===== src/rtl/instruction_fetch_queue.sv =====
// Instruction fetch queue: issues sequential PC fetches to a 1-cycle-latency
// instruction ROM and buffers the returned words (with their PCs) in a small
// FIFO for decode. A redirect from execute flushes everything and restarts
// fetch at the new target.
//
// Optional feature macro: FETCH_MISALIGN_TRAP_EN
//   defined   -> a redirect to a non-word-aligned target raises the sticky
//                'misaligned' output and halts fetch until reset.
//   undefined -> no 'misaligned' port; the low two target bits are dropped.
module instruction_fetch_queue #(
  parameter logic [31:0] RESET_PC    = 32'h00000000,
  parameter int          QUEUE_DEPTH = 2
) (
  input  logic        clk,
  input  logic        rst,
  output logic [31:0] rom_addr,
  input  logic [31:0] rom_data,
  input  logic        redirect_valid,
  input  logic [31:0] redirect_pc,
  output logic        out_valid,
  input  logic        out_ready,
  output logic [31:0] out_instr,
  output logic [31:0] out_pc
`ifdef FETCH_MISALIGN_TRAP_EN
  ,
  output logic        misaligned
`endif
);

  localparam int PW = (QUEUE_DEPTH > 1) ? $clog2(QUEUE_DEPTH) : 1;
  localparam int CW = $clog2(QUEUE_DEPTH + 1);
  localparam logic [PW-1:0] LAST_SLOT   = PW'(QUEUE_DEPTH - 1);
  localparam logic [CW:0]   DEPTH_LIMIT = (CW + 1)'(QUEUE_DEPTH);
  localparam logic [31:0]   NOP         = 32'h00000013;

  logic [31:0]   pc;
  logic          inflight;
  logic [31:0]   inflight_tag;
  logic [31:0]   q_instr [QUEUE_DEPTH];
  logic [31:0]   q_pc    [QUEUE_DEPTH];
  logic [PW-1:0] head;
  logic [PW-1:0] tail;
  logic [CW-1:0] count;
  logic [CW:0]   occupancy;
  logic          halted;
  logic          issue;
  logic          push;
  logic          pop;
  logic [31:0]   redirect_target;

`ifdef FETCH_MISALIGN_TRAP_EN
  logic misaligned_q;
  logic misaligned_hit;

  assign misaligned      = misaligned_q;
  assign halted          = misaligned_q;
  assign redirect_target = redirect_pc;
  assign misaligned_hit  = redirect_valid && (redirect_pc[1:0] != 2'b00);
`else
  assign halted          = 1'b0;
  assign redirect_target = redirect_pc & 32'hFFFF_FFFC;
`endif

  // Wrap a queue slot index back to zero after the last entry.
  function automatic logic [PW-1:0] next_slot(input logic [PW-1:0] slot);
    return (slot == LAST_SLOT) ? '0 : slot + PW'(1);
  endfunction

  assign rom_addr  = pc;
  assign out_valid = (count != '0);
  assign out_instr = out_valid ? q_instr[head] : NOP;
  assign out_pc    = out_valid ? q_pc[head] : 32'h0;

  // Handshake decisions; reset and redirect both suppress every queue action.
  always_comb begin
    occupancy = {1'b0, count} + {{CW{1'b0}}, inflight};
    issue     = !rst && !redirect_valid && !halted && (occupancy < DEPTH_LIMIT);
    push      = !rst && !redirect_valid && inflight;
    pop       = !rst && !redirect_valid && out_valid && out_ready;
  end

  // Queue storage needs no reset: occupancy is tracked by count.
  always_ff @(posedge clk) begin
    if (push) begin
      q_instr[tail] <= rom_data;
      q_pc[tail]    <= inflight_tag;
    end
  end

  // PC, inflight tracking and queue pointers; redirect flushes like reset.
  always_ff @(posedge clk) begin
    if (rst) begin
      pc           <= RESET_PC;
      inflight     <= 1'b0;
      inflight_tag <= 32'h0;
      head         <= '0;
      tail         <= '0;
      count        <= '0;
`ifdef FETCH_MISALIGN_TRAP_EN
      misaligned_q <= 1'b0;
`endif
    end else if (redirect_valid) begin
      pc       <= redirect_target;
      inflight <= 1'b0;
      head     <= '0;
      tail     <= '0;
      count    <= '0;
`ifdef FETCH_MISALIGN_TRAP_EN
      if (misaligned_hit) begin
        misaligned_q <= 1'b1;
      end
`endif
    end else begin
      inflight <= issue;
      if (issue) begin
        inflight_tag <= pc;
        pc           <= pc + 32'd4;
      end
      if (push) begin
        tail <= next_slot(tail);
      end
      if (pop) begin
        head <= next_slot(head);
      end
      case ({push, pop})
        2'b10:   count <= count + CW'(1);
        2'b01:   count <= count - CW'(1);
        default: count <= count;
      endcase
    end
  end

endmodule

===== config.mk =====
export PLATFORM = asap7
export DESIGN_NAME = instruction_fetch_queue
export DESIGN_NICKNAME = d
export VERILOG_FILES = /design/src/rtl/instruction_fetch_queue.sv
export SDC_FILE = /design/constraint.sdc
export NUM_CORES = 1
export LEC_CHECK = 0
export BUFFER_PORTS_ARGS = -buffer_cell BUFx2_ASAP7_75t_R
export CORE_MARGIN = 2
export CORE_UTILIZATION = 55
export CORNER = BC
export CTS_CLUSTER_SIZE = 24
export DETAILED_ROUTE_END_ITERATION = 6
export PLACE_DENSITY = 0.91
export SLEW_MARGIN = 20
export SYNTH_ARGS = -nofsm -noshare
export SYNTH_HDL_FRONTEND = slang
export SYNTH_SLANG_ARGS = --single-unit

===== constraint.sdc =====
# times in ps, capacitances in fF
create_clock -name clk -period 720 [get_ports clk]
set_clock_uncertainty 20 [all_clocks]
set_input_delay 36 -clock clk [delete_from_list [all_inputs] [get_ports clk]]
set_output_delay 36 -clock clk [all_outputs]
set_load 1 [all_outputs]

==> results of run 1 <==
## kinds of logic after synthesis
kind of cell           Yosys count  synth area share [%]
AO/OA/AOI/OAI                  279                 23.18
XOR/XNOR                        14                 1.749
buffers and inverters          177                 7.950
flip-flops                     190                 43.16
other                            1               0.03407
AND/OR/NAND/NOR                339                 23.93
## cell type report
type / instances / area, um2 / share of cell area, %
clock buffer: 18 / 3.805 / 2.378
clock inverter: 14 / 2.304 / 1.440
inverter: 98 / 4.287 / 2.679
multi-input combinational: 632 / 62.81 / 39.25
sequential: 190 / 55.43 / 34.64
tap: 110 / 3.208 / 2.005
tie: 4 / 0.1750 / 0.1093
timing repair buffer: 380 / 27.99 / 17.49
## power by group
group | internal, uW | leakage (uW) | total [uW] | switching, uW
logic | 130 | 0.0691 | 215 | 85.1
clock network | 165 | 0.00486 | 335 | 170
registers | 489 | 0.0302 | 535 | 46.0
total | 784 | 0.104 | 1090 | 301
## per-layer routing
layer / routed length (um) / GRT usage, % / vias to the layer above / part of all wire, %
M6: 0 / 0 / 0 / 0
M5: 97 / 2.373 / 0 / 3.1
M2: 1055 / 20.98 / 5482 / 34
M3: 1580 / 21.33 / 787 / 50
M7: 0 / 0 / - / 0
M4: 397 / 3.333 / 116 / 13
M1: - / - / 3993 / -
## path summary, 6_finish.rpt
check / start / cells past startpoint / end
worst max-delay path: register / 5 / out_instr[4]
worst min-delay path: rom_data[5] / 5 / q_instr[0][5]
worst max register to register: inflight / 6 / q_instr[0][16]
worst min register to register: q_pc[0][22] / 1 / q_pc[0][22]
## per-stage QoR
step | hold slack [ps] | cell area (um2)
finish | 2.395 | 160.0
global route | 0.05914 | 160.0
CTS | 0.08647 | 159.5
detailed placement | 17.63 | 138.3
global placement | 17.31 | 138.0
floorplan | 16.53 | 128.5
## critical path, delay by kind of cell (launching register included)
kind,cells,cell delay (ps)
AOI/OAI and AO/OA,1,23
buffers and inverters,3,107
DFF,1,110
and+or+nand+nor,1,8
## layout by cell type (no fill, tap or decap), types with 5 or more instances in the layout
cell,n
OAI21x1,5
AOI21x1,33
NAND2x1,128
AND3x1,17
AND2x2,72
OA211x2,97
DFFHQNx1,189
AO21x1,81
INVx1,98
BUFx3,6
OA21x2,51
OR3x1,14
NOR2x1,52
BUFx10,17
BUFx2,372
OR4x1,27
XNOR2x2,13
NOR3x1,5
OR5x1,8
OR2x2,8
## registers in the layout, summed over array words and instances (netlist names), named ones only
signal	flops
inflight	1
inflight_tag	30
q_instr	64
q_pc	60
count	2
rom_addr	30
tail	1
head	1
==> results.sh, run 1 <==
export IMPL_crit_chain="BUFx3 -> INVx1 -> AO21x1 -> NAND2x1 -> BUFx2"
export IMPL_rsz0062_at_grt="no"
export IMPL_place_hpwl_um=1881
export IMPL_synth_area_leader_cell="DFFHQNx1"
export IMPL_core_rowCount=55
export IMPL_postCtsResizedCells=0
export IMPL_r2r_slack_ps=400
export IMPL_ioPinCount=165
export IMPL_cts_root_buffer="BUFx4"
export IMPL_final_period_utilization_pct=55.97
export IMPL_grt_pass1_wl_um=4827
export IMPL_slew_headroom_pct=46.43
export IMPL_clock_sinks=190
export IMPL_clk_pin_slew_ps=16
export IMPL_grt_pass1_vias=9605
export IMPL_synth_top_area_share_pct=43.16
export IMPL_die_width_um=19.28
export IMPL_clock_path_buffers=2
export IMPL_fin_util_pct=71.01
export IMPL_start_util_pct=56.97
export IMPL_worst_slack_ps=317.0
export IMPL_p_leak_uw=0.1041
export IMPL_yosys_warnings=1
export IMPL_drive_above_1_share_pct=49.40
export IMPL_io_buffers=158
export IMPL_grt_overflow_total=0
export IMPL_crit_type="reg -> out"
export IMPL_grt_use_total_pct=9.928
export IMPL_drt_pass1_iter_count=4
export IMPL_synth_most_common_cell="DFFHQNx1"
export IMPL_ys_ff_latch=190
export IMPL_synth_distinct_cells=29
export IMPL_start_kind="register"
export IMPL_nNetsFinal=1391
export IMPL_cts_setup_buffers=0
export IMPL_h_tree_depth=4
export IMPL_cts_tree="done"
export IMPL_crit_required_ps=664
export IMPL_cp_arrival_ps=347
export IMPL_holdBufCountCts=207
export IMPL_hold_violations=0
export IMPL_slowest_stage="DFFHQNx3"
export IMPL_slew_viol_final=0
export IMPL_drt_vias_per_instance=7.177
export IMPL_die_h_um=19.28
export IMPL_fill_cells=942
export IMPL_clk_latency_ps=64
export IMPL_routabilityCongestion=0.5543
export IMPL_num_antenna_cells=0
export IMPL_vias=10380
export IMPL_place_inst=1200
export IMPL_synth_cells=1000
export IMPL_critical_path_max_stage_delay_ps=110
export IMPL_tns_ps=0
export IMPL_finalSetupViolations=0
export IMPL_synthTopCellsByArea="DFFHQNx1 (43%), OA211x2 (8.8%), NAND2x1 (8.8%)"
export IMPL_drtIter0Drc=306
export IMPL_coreArea_um2=225.3
export IMPL_end_kind="output pin"
export IMPL_clock_fmax_mhz=2482
export IMPL_grt_max_degree=71
export IMPL_max_vdd_ir_drop_mv=2.341
export IMPL_die_area_um2=371.6
export IMPL_drc=0
export IMPL_dp_slack_ps=343.0
export IMPL_hp_class="in -> reg"
export IMPL_routed_wl_um=3130
export IMPL_synthArstFlopShare_pct=0
export IMPL_tightest_slew_ps=171.4
export IMPL_power_total_uw=1085
export IMPL_yosysSeqAreaShare_pct=43.16
export IMPL_fin_cells=1446
export IMPL_syn_to_final_growth_pct=24.65
export IMPL_wl_per_cell_um=2.165
export IMPL_ys_flop_type="DFFHQNx1"
export IMPL_period_needed_ps=403.0
export IMPL_power_per_cell_area_nw_per_um2=6782
export IMPL_maxCapViolCount=0
export IMPL_crit_path_max_fanout=70
export IMPL_numCtsBuffers=17
export IMPL_synthesis_area_um2=128.4
export IMPL_status="finished, final reports clean"
export IMPL_synthTopCellsByCount="DFFHQNx1 (190), NAND2x1 (129), INVx1 (98), OA211x2 (97), AO21x1 (81)"
export IMPL_postSynthAreaPerCell_um2=0.1284
export IMPL_ant_nets=0
(Power assumes the default switching activity.)
==> inputs of run 2 (changes only) <==
ABC_AREA = 1   (was not set)
clock period = 390 ps   (was 720 ps; I/O delays follow)
==> run 2 against run 1 <==
  * First-iteration DRC count is 14% lower
  * Register-to-register slack worse by 280 ps
  * Flip-flop and latch count stayed put
  * Area after synthesis is 6.5% higher
  * Largest cell class unchanged
==> results.sh, run 2 <==
export IMPL_status="finished, final reports clean"
export IMPL_p_sw_uw=560.3
export IMPL_pwr_share_clk_pct=30.8
export IMPL_grt_max_degree=65
export IMPL_largestRegisters="q_instr: 64 flops, q_pc: 60 flops"
export IMPL_slowest_stage="DFFHQNx3"
export IMPL_drc=0
export IMPL_synthTopCellsByCount="DFFHQNx1 (190), NOR2x1 (175), AO21x1 (135), INVx1 (133), NAND2x1 (116)"
export IMPL_start_util_pct=56.54
export IMPL_postSynthAreaPerCell_um2=0.1256
export IMPL_synth_area_leader_cell="DFFHQNx1"
export IMPL_synthesis_area_um2=136.7
export IMPL_p_leak_uw=0.1079
export IMPL_ys_flop_type="DFFHQNx1"
export IMPL_num_antenna_cells=0
export IMPL_yosysSeqAreaShare_pct=40.52
export IMPL_critical_path_max_stage_delay_ps=95
export IMPL_clk_pin_slew_ps=13
export IMPL_crit_chain="BUFx6f -> NAND2x1 -> OA211x2 -> BUFx2"
export IMPL_vias=11100
export IMPL_coreArea_um2=241.8
export IMPL_final_period_utilization_pct=80.81
export IMPL_place_hpwl_um=1937
export IMPL_p_int_uw=1524
export IMPL_grt_pass1_vias=10070
export IMPL_clock_sinks=190
export IMPL_numCtsBuffers=17
export IMPL_io_buffers=158
export IMPL_final_cell_mix="BUFx2 (501), DFFHQNx1 (189), NOR2x1 (175), AO21x1 (135), INVx1 (133)"
export IMPL_cts_root_buffer="BUFx4"
export IMPL_die_h_um=19.77
export IMPL_crit_type="reg -> out"
export IMPL_layout_commonest_cell="BUFx2"
export IMPL_hold_violations=0
export IMPL_crit_path_max_fanout=50
export IMPL_crit_required_ps=351
export IMPL_synth_cells=1089
export IMPL_place_inst=1302
export IMPL_clk_latency_ps=64
export IMPL_start_kind="register"
export IMPL_cts_tree="done"
export IMPL_nNetsFinal=1616
export IMPL_ys_ff_latch=190
export IMPL_routed_wl_um=3386
export IMPL_synth_distinct_cells=35
export IMPL_fin_cells=1674
export IMPL_synth_top_area_share_pct=40.52
export IMPL_postCtsResizedCells=0
export IMPL_drtIter0Drc=263
export IMPL_grt_overflow_total=0
export IMPL_synthTopCellsByArea="DFFHQNx1 (41%), NOR2x1 (11%), AO21x1 (8.6%)"
export IMPL_clock_path_buffers=2
export IMPL_slew_headroom_pct=49.11
export IMPL_largest_reg_flops=64
export IMPL_max_vdd_ir_drop_mv=4.319
export IMPL_comb_power_share_pct=21.1
export IMPL_syn_to_final_growth_pct=29.63
export IMPL_switching_share_pct=26.89
export IMPL_clock_fmax_mhz=3173
export IMPL_cp_arrival_ps=276
export IMPL_end_kind="output pin"
export IMPL_drive_above_1_share_pct=45.00
export IMPL_routed_wl_m4_um=399
export IMPL_synth_most_common_cell="DFFHQNx1"
export IMPL_largest_register="q_instr"
export IMPL_dr_wl_m3_um=1743
export IMPL_wl_per_cell_um=2.023
export IMPL_period_needed_ps=315.2
export IMPL_finalSetupViolations=0
export IMPL_ioPinCount=165
export IMPL_power_per_cell_area_nw_per_um2=11760
export IMPL_grt_pass1_wl_um=5073
export IMPL_yosys_warnings=1
export IMPL_h_tree_depth=4
export IMPL_maxCapViolCount=0
export IMPL_core_rowCount=57
export IMPL_grt_use_total_pct=9.848
export IMPL_tightest_slew_ps=162.8
export IMPL_die_area_um2=390.7
export IMPL_hp_class="in -> reg"
export IMPL_slew_viol_final=0
export IMPL_routabilityCongestion=0.5365
export IMPL_pwr_share_seq_pct=48.1
export IMPL_tns_ps=0
export IMPL_drt_m2_wl_um=1163
export IMPL_synthArstFlopShare_pct=0
export IMPL_rsz0062_at_grt="no"
export IMPL_die_width_um=19.77
export IMPL_ant_nets=0
export IMPL_drt_vias_per_instance=6.629
export IMPL_drt_pass1_iter_count=4
## run 2: cell types whose count changed after synthesis, sizes merged, moves of 15 or more
| cell | delta |
|---|---|
| AO21 | +55 |
| INV | +42 |
| AND3 | -15 |
| OA211 | -33 |
| OR3 | -16 |
| OR4 | -25 |
| OAI21 | +17 |
| AND2 | -53 |
| NOR2 | +132 |
## run 2: critical path, delay by kind of cell, from the launching register on
family,cells,cell delay (ps)
buffers and inverters,2,53
flip-flops,1,95
AND/OR/NAND/NOR,1,15
AO/OA/AOI/OAI,1,21
## run 2: path summary, 6_finish.rpt
path / start / to / slack (ps) / cells after the start
max reg2reg: inflight / rom_addr[16] / 120 / 9
max: register / out_pc[19] / 75 / 4
min: redirect_valid / register / 4 / 6
min reg2reg: inflight_tag[25] / inflight_tag[25] / 21 / 1
## run 2: area by class of cell
cell class,count,area [um2]
clock buffers,23,4.739
clock inverters,8,1.210
fillers,997,64.59
inverters,140,6.313
multi-input cells,684,68.28
flip-flops and latches,190,55.43
well taps,114,3.324
tie cells,4,0.1750
repair buffers,511,37.78
## run 2: timing repair
item / CTS / global route
hold endpoints to repair: 109 / 32
hold buffers: 271 / 70
setup buffers: 0 / 0
## run 2: through the flow
stage	utilization (%)	hold WS, ps	setup slack [ps]	instance area, um2	total power, uW
floorplan	-	2.567	190.5	136.9	1305
global placement	60.55	15.32	130.8	146.4	1343
detailed placement	60.55	15.69	130.2	146.4	1352
CTS	71.18	-40.20	87.30	172.1	2057
global route	73.29	2.724	66.42	177.2	2133
finish	73.29	3.571	74.84	177.2	2084
## run 2: kinds of logic after synthesis
| family | Yosys count | share of synthesized area (%) |
|---|---|---|
| other | 1 | 0.03199 |
| AND/OR/NAND/NOR | 346 | 23.44 |
| buffers and inverters | 214 | 9.597 |
| XOR/XNOR | 6 | 0.7038 |
| flip-flops | 190 | 40.52 |
| AO/OA/AOI/OAI | 332 | 25.71 |
## run 2: metal layers
metal,vias to the layer above,GRT usage [%],share of wire (%)
M7,-,0,0
M6,0,0,0
M5,0,1.749,2.4
M4,90,3.267,12
M3,712,21.16,51
M2,5879,21.39,34
M1,4416,-,-
## run 2: power by group through the flow
| stage | combinational [uW] | sequential, uW | clock [uW] |
|---|---|---|---|
| after floorplan | 289 | 1020 | 0 |
| after global placement | 323 | 1020 | 0 |
| after detailed placement | 329 | 1020 | 0 |
| after CTS | 411 | 1000 | 645 |
| after global routing | 459 | 1010 | 666 |
| final | 439 | 1000 | 642 |
==> inputs of run 3 (changes only) <==
clock period = 310 ps   (was 390 ps; I/O delays follow)
==> run 3 against run 2 <==
  * Wire length is 5.8% higher
  * Count of clock-buffer cells in the layout is 1 lower
  * Worst setup slack worse by 65 ps
  * Worst hold slack worse by 0.57 ps
  * Largest power group unchanged
==> results.sh, run 3 (synthesized netlist as in run 2, its figures left out) <==
export IMPL_drive_above_1_share_pct=45.63
export IMPL_wl_per_cell_um=2.117
export IMPL_grt_overflow_total=0
export IMPL_clock_path_buffers=2
export IMPL_drt_vias_per_instance=6.719
export IMPL_crit_path_max_fanout=33
export IMPL_ioPinCount=165
export IMPL_cts_tree="done"
export IMPL_hp_class="in -> reg"
export IMPL_final_period_utilization_pct=96.93
export IMPL_io_buffers=158
export IMPL_end_kind="register"
export IMPL_comb_power_share_pct=21.1
export IMPL_vias=11370
export IMPL_fill_cells=992
export IMPL_drt_pass1_iter_count=4
export IMPL_pwr_share_clk_pct=31.1
export IMPL_finalSetupViolations=0
export IMPL_largestRegisters="q_instr: 64 flops, q_pc: 60 flops"
export IMPL_maxCapViolCount=0
export IMPL_tightest_slew_ps=136.6
export IMPL_clk_pin_slew_ps=15
export IMPL_largest_reg_flops=64
export IMPL_clk_latency_ps=64
export IMPL_min_delay_start="out_ready"
export IMPL_start_util_pct=56.54
export IMPL_p_sw_uw=733.4
export IMPL_period_needed_ps=300.5
export IMPL_critical_path_max_stage_delay_ps=60
export IMPL_die_h_um=19.77
export IMPL_power_per_cell_area_nw_per_um2=14730
export IMPL_ant_nets=0
export IMPL_switching_share_pct=27.81
export IMPL_cpLargestDelayFamily="buffers and inverters"
export IMPL_cp_num_buf_inv=3
export IMPL_worst_slack_ps=9.518
export IMPL_core_rowCount=57
export IMPL_place_hpwl_um=2007
export IMPL_cp_arrival_ps=336
export IMPL_slew_viol_final=0
export IMPL_hold_violations=0
export IMPL_slowest_stage="INVx2"
export IMPL_routabilityCongestion=0.5453
export IMPL_grt_pass1_vias=10030
export IMPL_start_kind="register"
export IMPL_numCtsBuffers=17
export IMPL_clock_fmax_mhz=3328
export IMPL_drtIter0Drc=257
export IMPL_num_antenna_cells=0
export IMPL_p_leak_uw=0.1093
export IMPL_syn_to_final_growth_pct=30.94
export IMPL_rsz0062_at_grt="no"
export IMPL_routed_wl_um=3582
export IMPL_h_tree_depth=4
export IMPL_die_area_um2=390.7
export IMPL_crit_chain="INVx1 -> AO21x2 -> NOR2x2 -> INVx2 -> AOI21x1 -> OAI21x1 -> AOI21x1 -> BUFx2"
export IMPL_tns_ps=0
export IMPL_crit_type="reg -> reg"
export IMPL_pwr_share_seq_pct=47.9
export IMPL_slew_headroom_pct=57.31
export IMPL_grt_max_degree=55
export IMPL_largest_register="q_instr"
export IMPL_max_vdd_ir_drop_mv=5.840
export IMPL_grt_pass1_wl_um=5115
export IMPL_nNetsFinal=1633
export IMPL_die_width_um=19.77
export IMPL_coreArea_um2=241.8
export IMPL_rr_startpoint="count[0]"
export IMPL_cts_root_buffer="BUFx4"
export IMPL_p_int_uw=1903
export IMPL_postCtsResizedCells=0
export IMPL_dp_slack_ps=48.37
export IMPL_final_cell_mix="BUFx2 (512), DFFHQNx1 (189), NOR2x1 (175), AO21x1 (135), INVx1 (133)"
export IMPL_grt_use_total_pct=9.981
export IMPL_crit_start="count[0]"
export IMPL_clock_sinks=190
export IMPL_crit_required_ps=345
export IMPL_status="finished, final reports clean"
export IMPL_critPathMostFrequentCell="AOI21x1"
export IMPL_drc=0
export IMPL_layout_commonest_cell="BUFx2"
[run 3: cell count changes in the layout (fill, tap and decap cells not counted), moves of 2 or more]
| cell | previous run | this run |
|---|---|---|
| BUFx3 | 6 | 12 |
| INVx5 | 4 | 2 |
| INVx6 | 1 | 3 |
| BUFx2 | 501 | 512 |
[run 3: worst paths after layout]
kind	endpoint	slack (ps)	depth (start not counted)
worst min register to register	inflight_tag[17]	22	1
worst min-delay path	register	3	6
worst max-delay path	rom_addr[26]	10	8
worst max register to register	rom_addr[26]	10	8
[run 3: stage by stage]
stage	hold WS, ps	area, um2	std cells	util [%]	power [uW]
final	3.006	179.0	1692	74.03	2637
after global routing	2.025	179.0	1692	74.03	2693
after CTS	-43.40	173.1	1611	71.59	2589
after detailed placement	11.97	147.0	1308	60.77	1701
after global placement	11.42	147.0	1308	60.77	1691
after floorplan	-1.433	136.9	1092	-	1642
[run 3: layer usage]
layer | wire, um | global-route usage (%) | up-vias
M2 | 1173 | 21.20 | 5970
M1 | - | - | 4451
M7 | 0 | 0 | -
M6 | 0 | 0 | 0
M3 | 1849 | 21.21 | 823
M4 | 432 | 3.794 | 125
M5 | 126 | 2.138 | 0
[run 3: power by group through the flow]
stage | sequential (uW) | combinational, uW | clock, uW
after floorplan | 1280 | 364 | 0
after global placement | 1280 | 407 | 0
after detailed placement | 1290 | 414 | 0
after CTS | 1260 | 515 | 816
after global routing | 1270 | 579 | 846
final | 1260 | 555 | 819
[run 3: worst min-delay path: stages]
cell    delay [ps]
BUFx2           11
BUFx2           12
BUFx2           12
AND3x1          21
XOR2x2          18
NOR2x1           7
[run 3: area by class of cell]
class | instances | area [um2] | area share, %
Clock buffer | 22 | 4.505 | 2.516
Clock inverter | 10 | 1.910 | 1.067
Tap cell | 114 | 3.324 | 1.857
Tie cell | 4 | 0.1750 | 0.09772
Inverter | 140 | 6.313 | 3.526
Timing Repair Buffer | 528 | 39.10 | 21.84
Sequential cell | 190 | 55.43 | 30.96
Multi-Input combinational cell | 684 | 68.28 | 38.14
[run 3: what timing repair did]
| item | in CTS | in global routing |
|---|---|---|
| endpoints found under the hold margin | 113 | 46 |
| setup buffers | 0 | 0 |
| hold buffers | 271 | 81 |
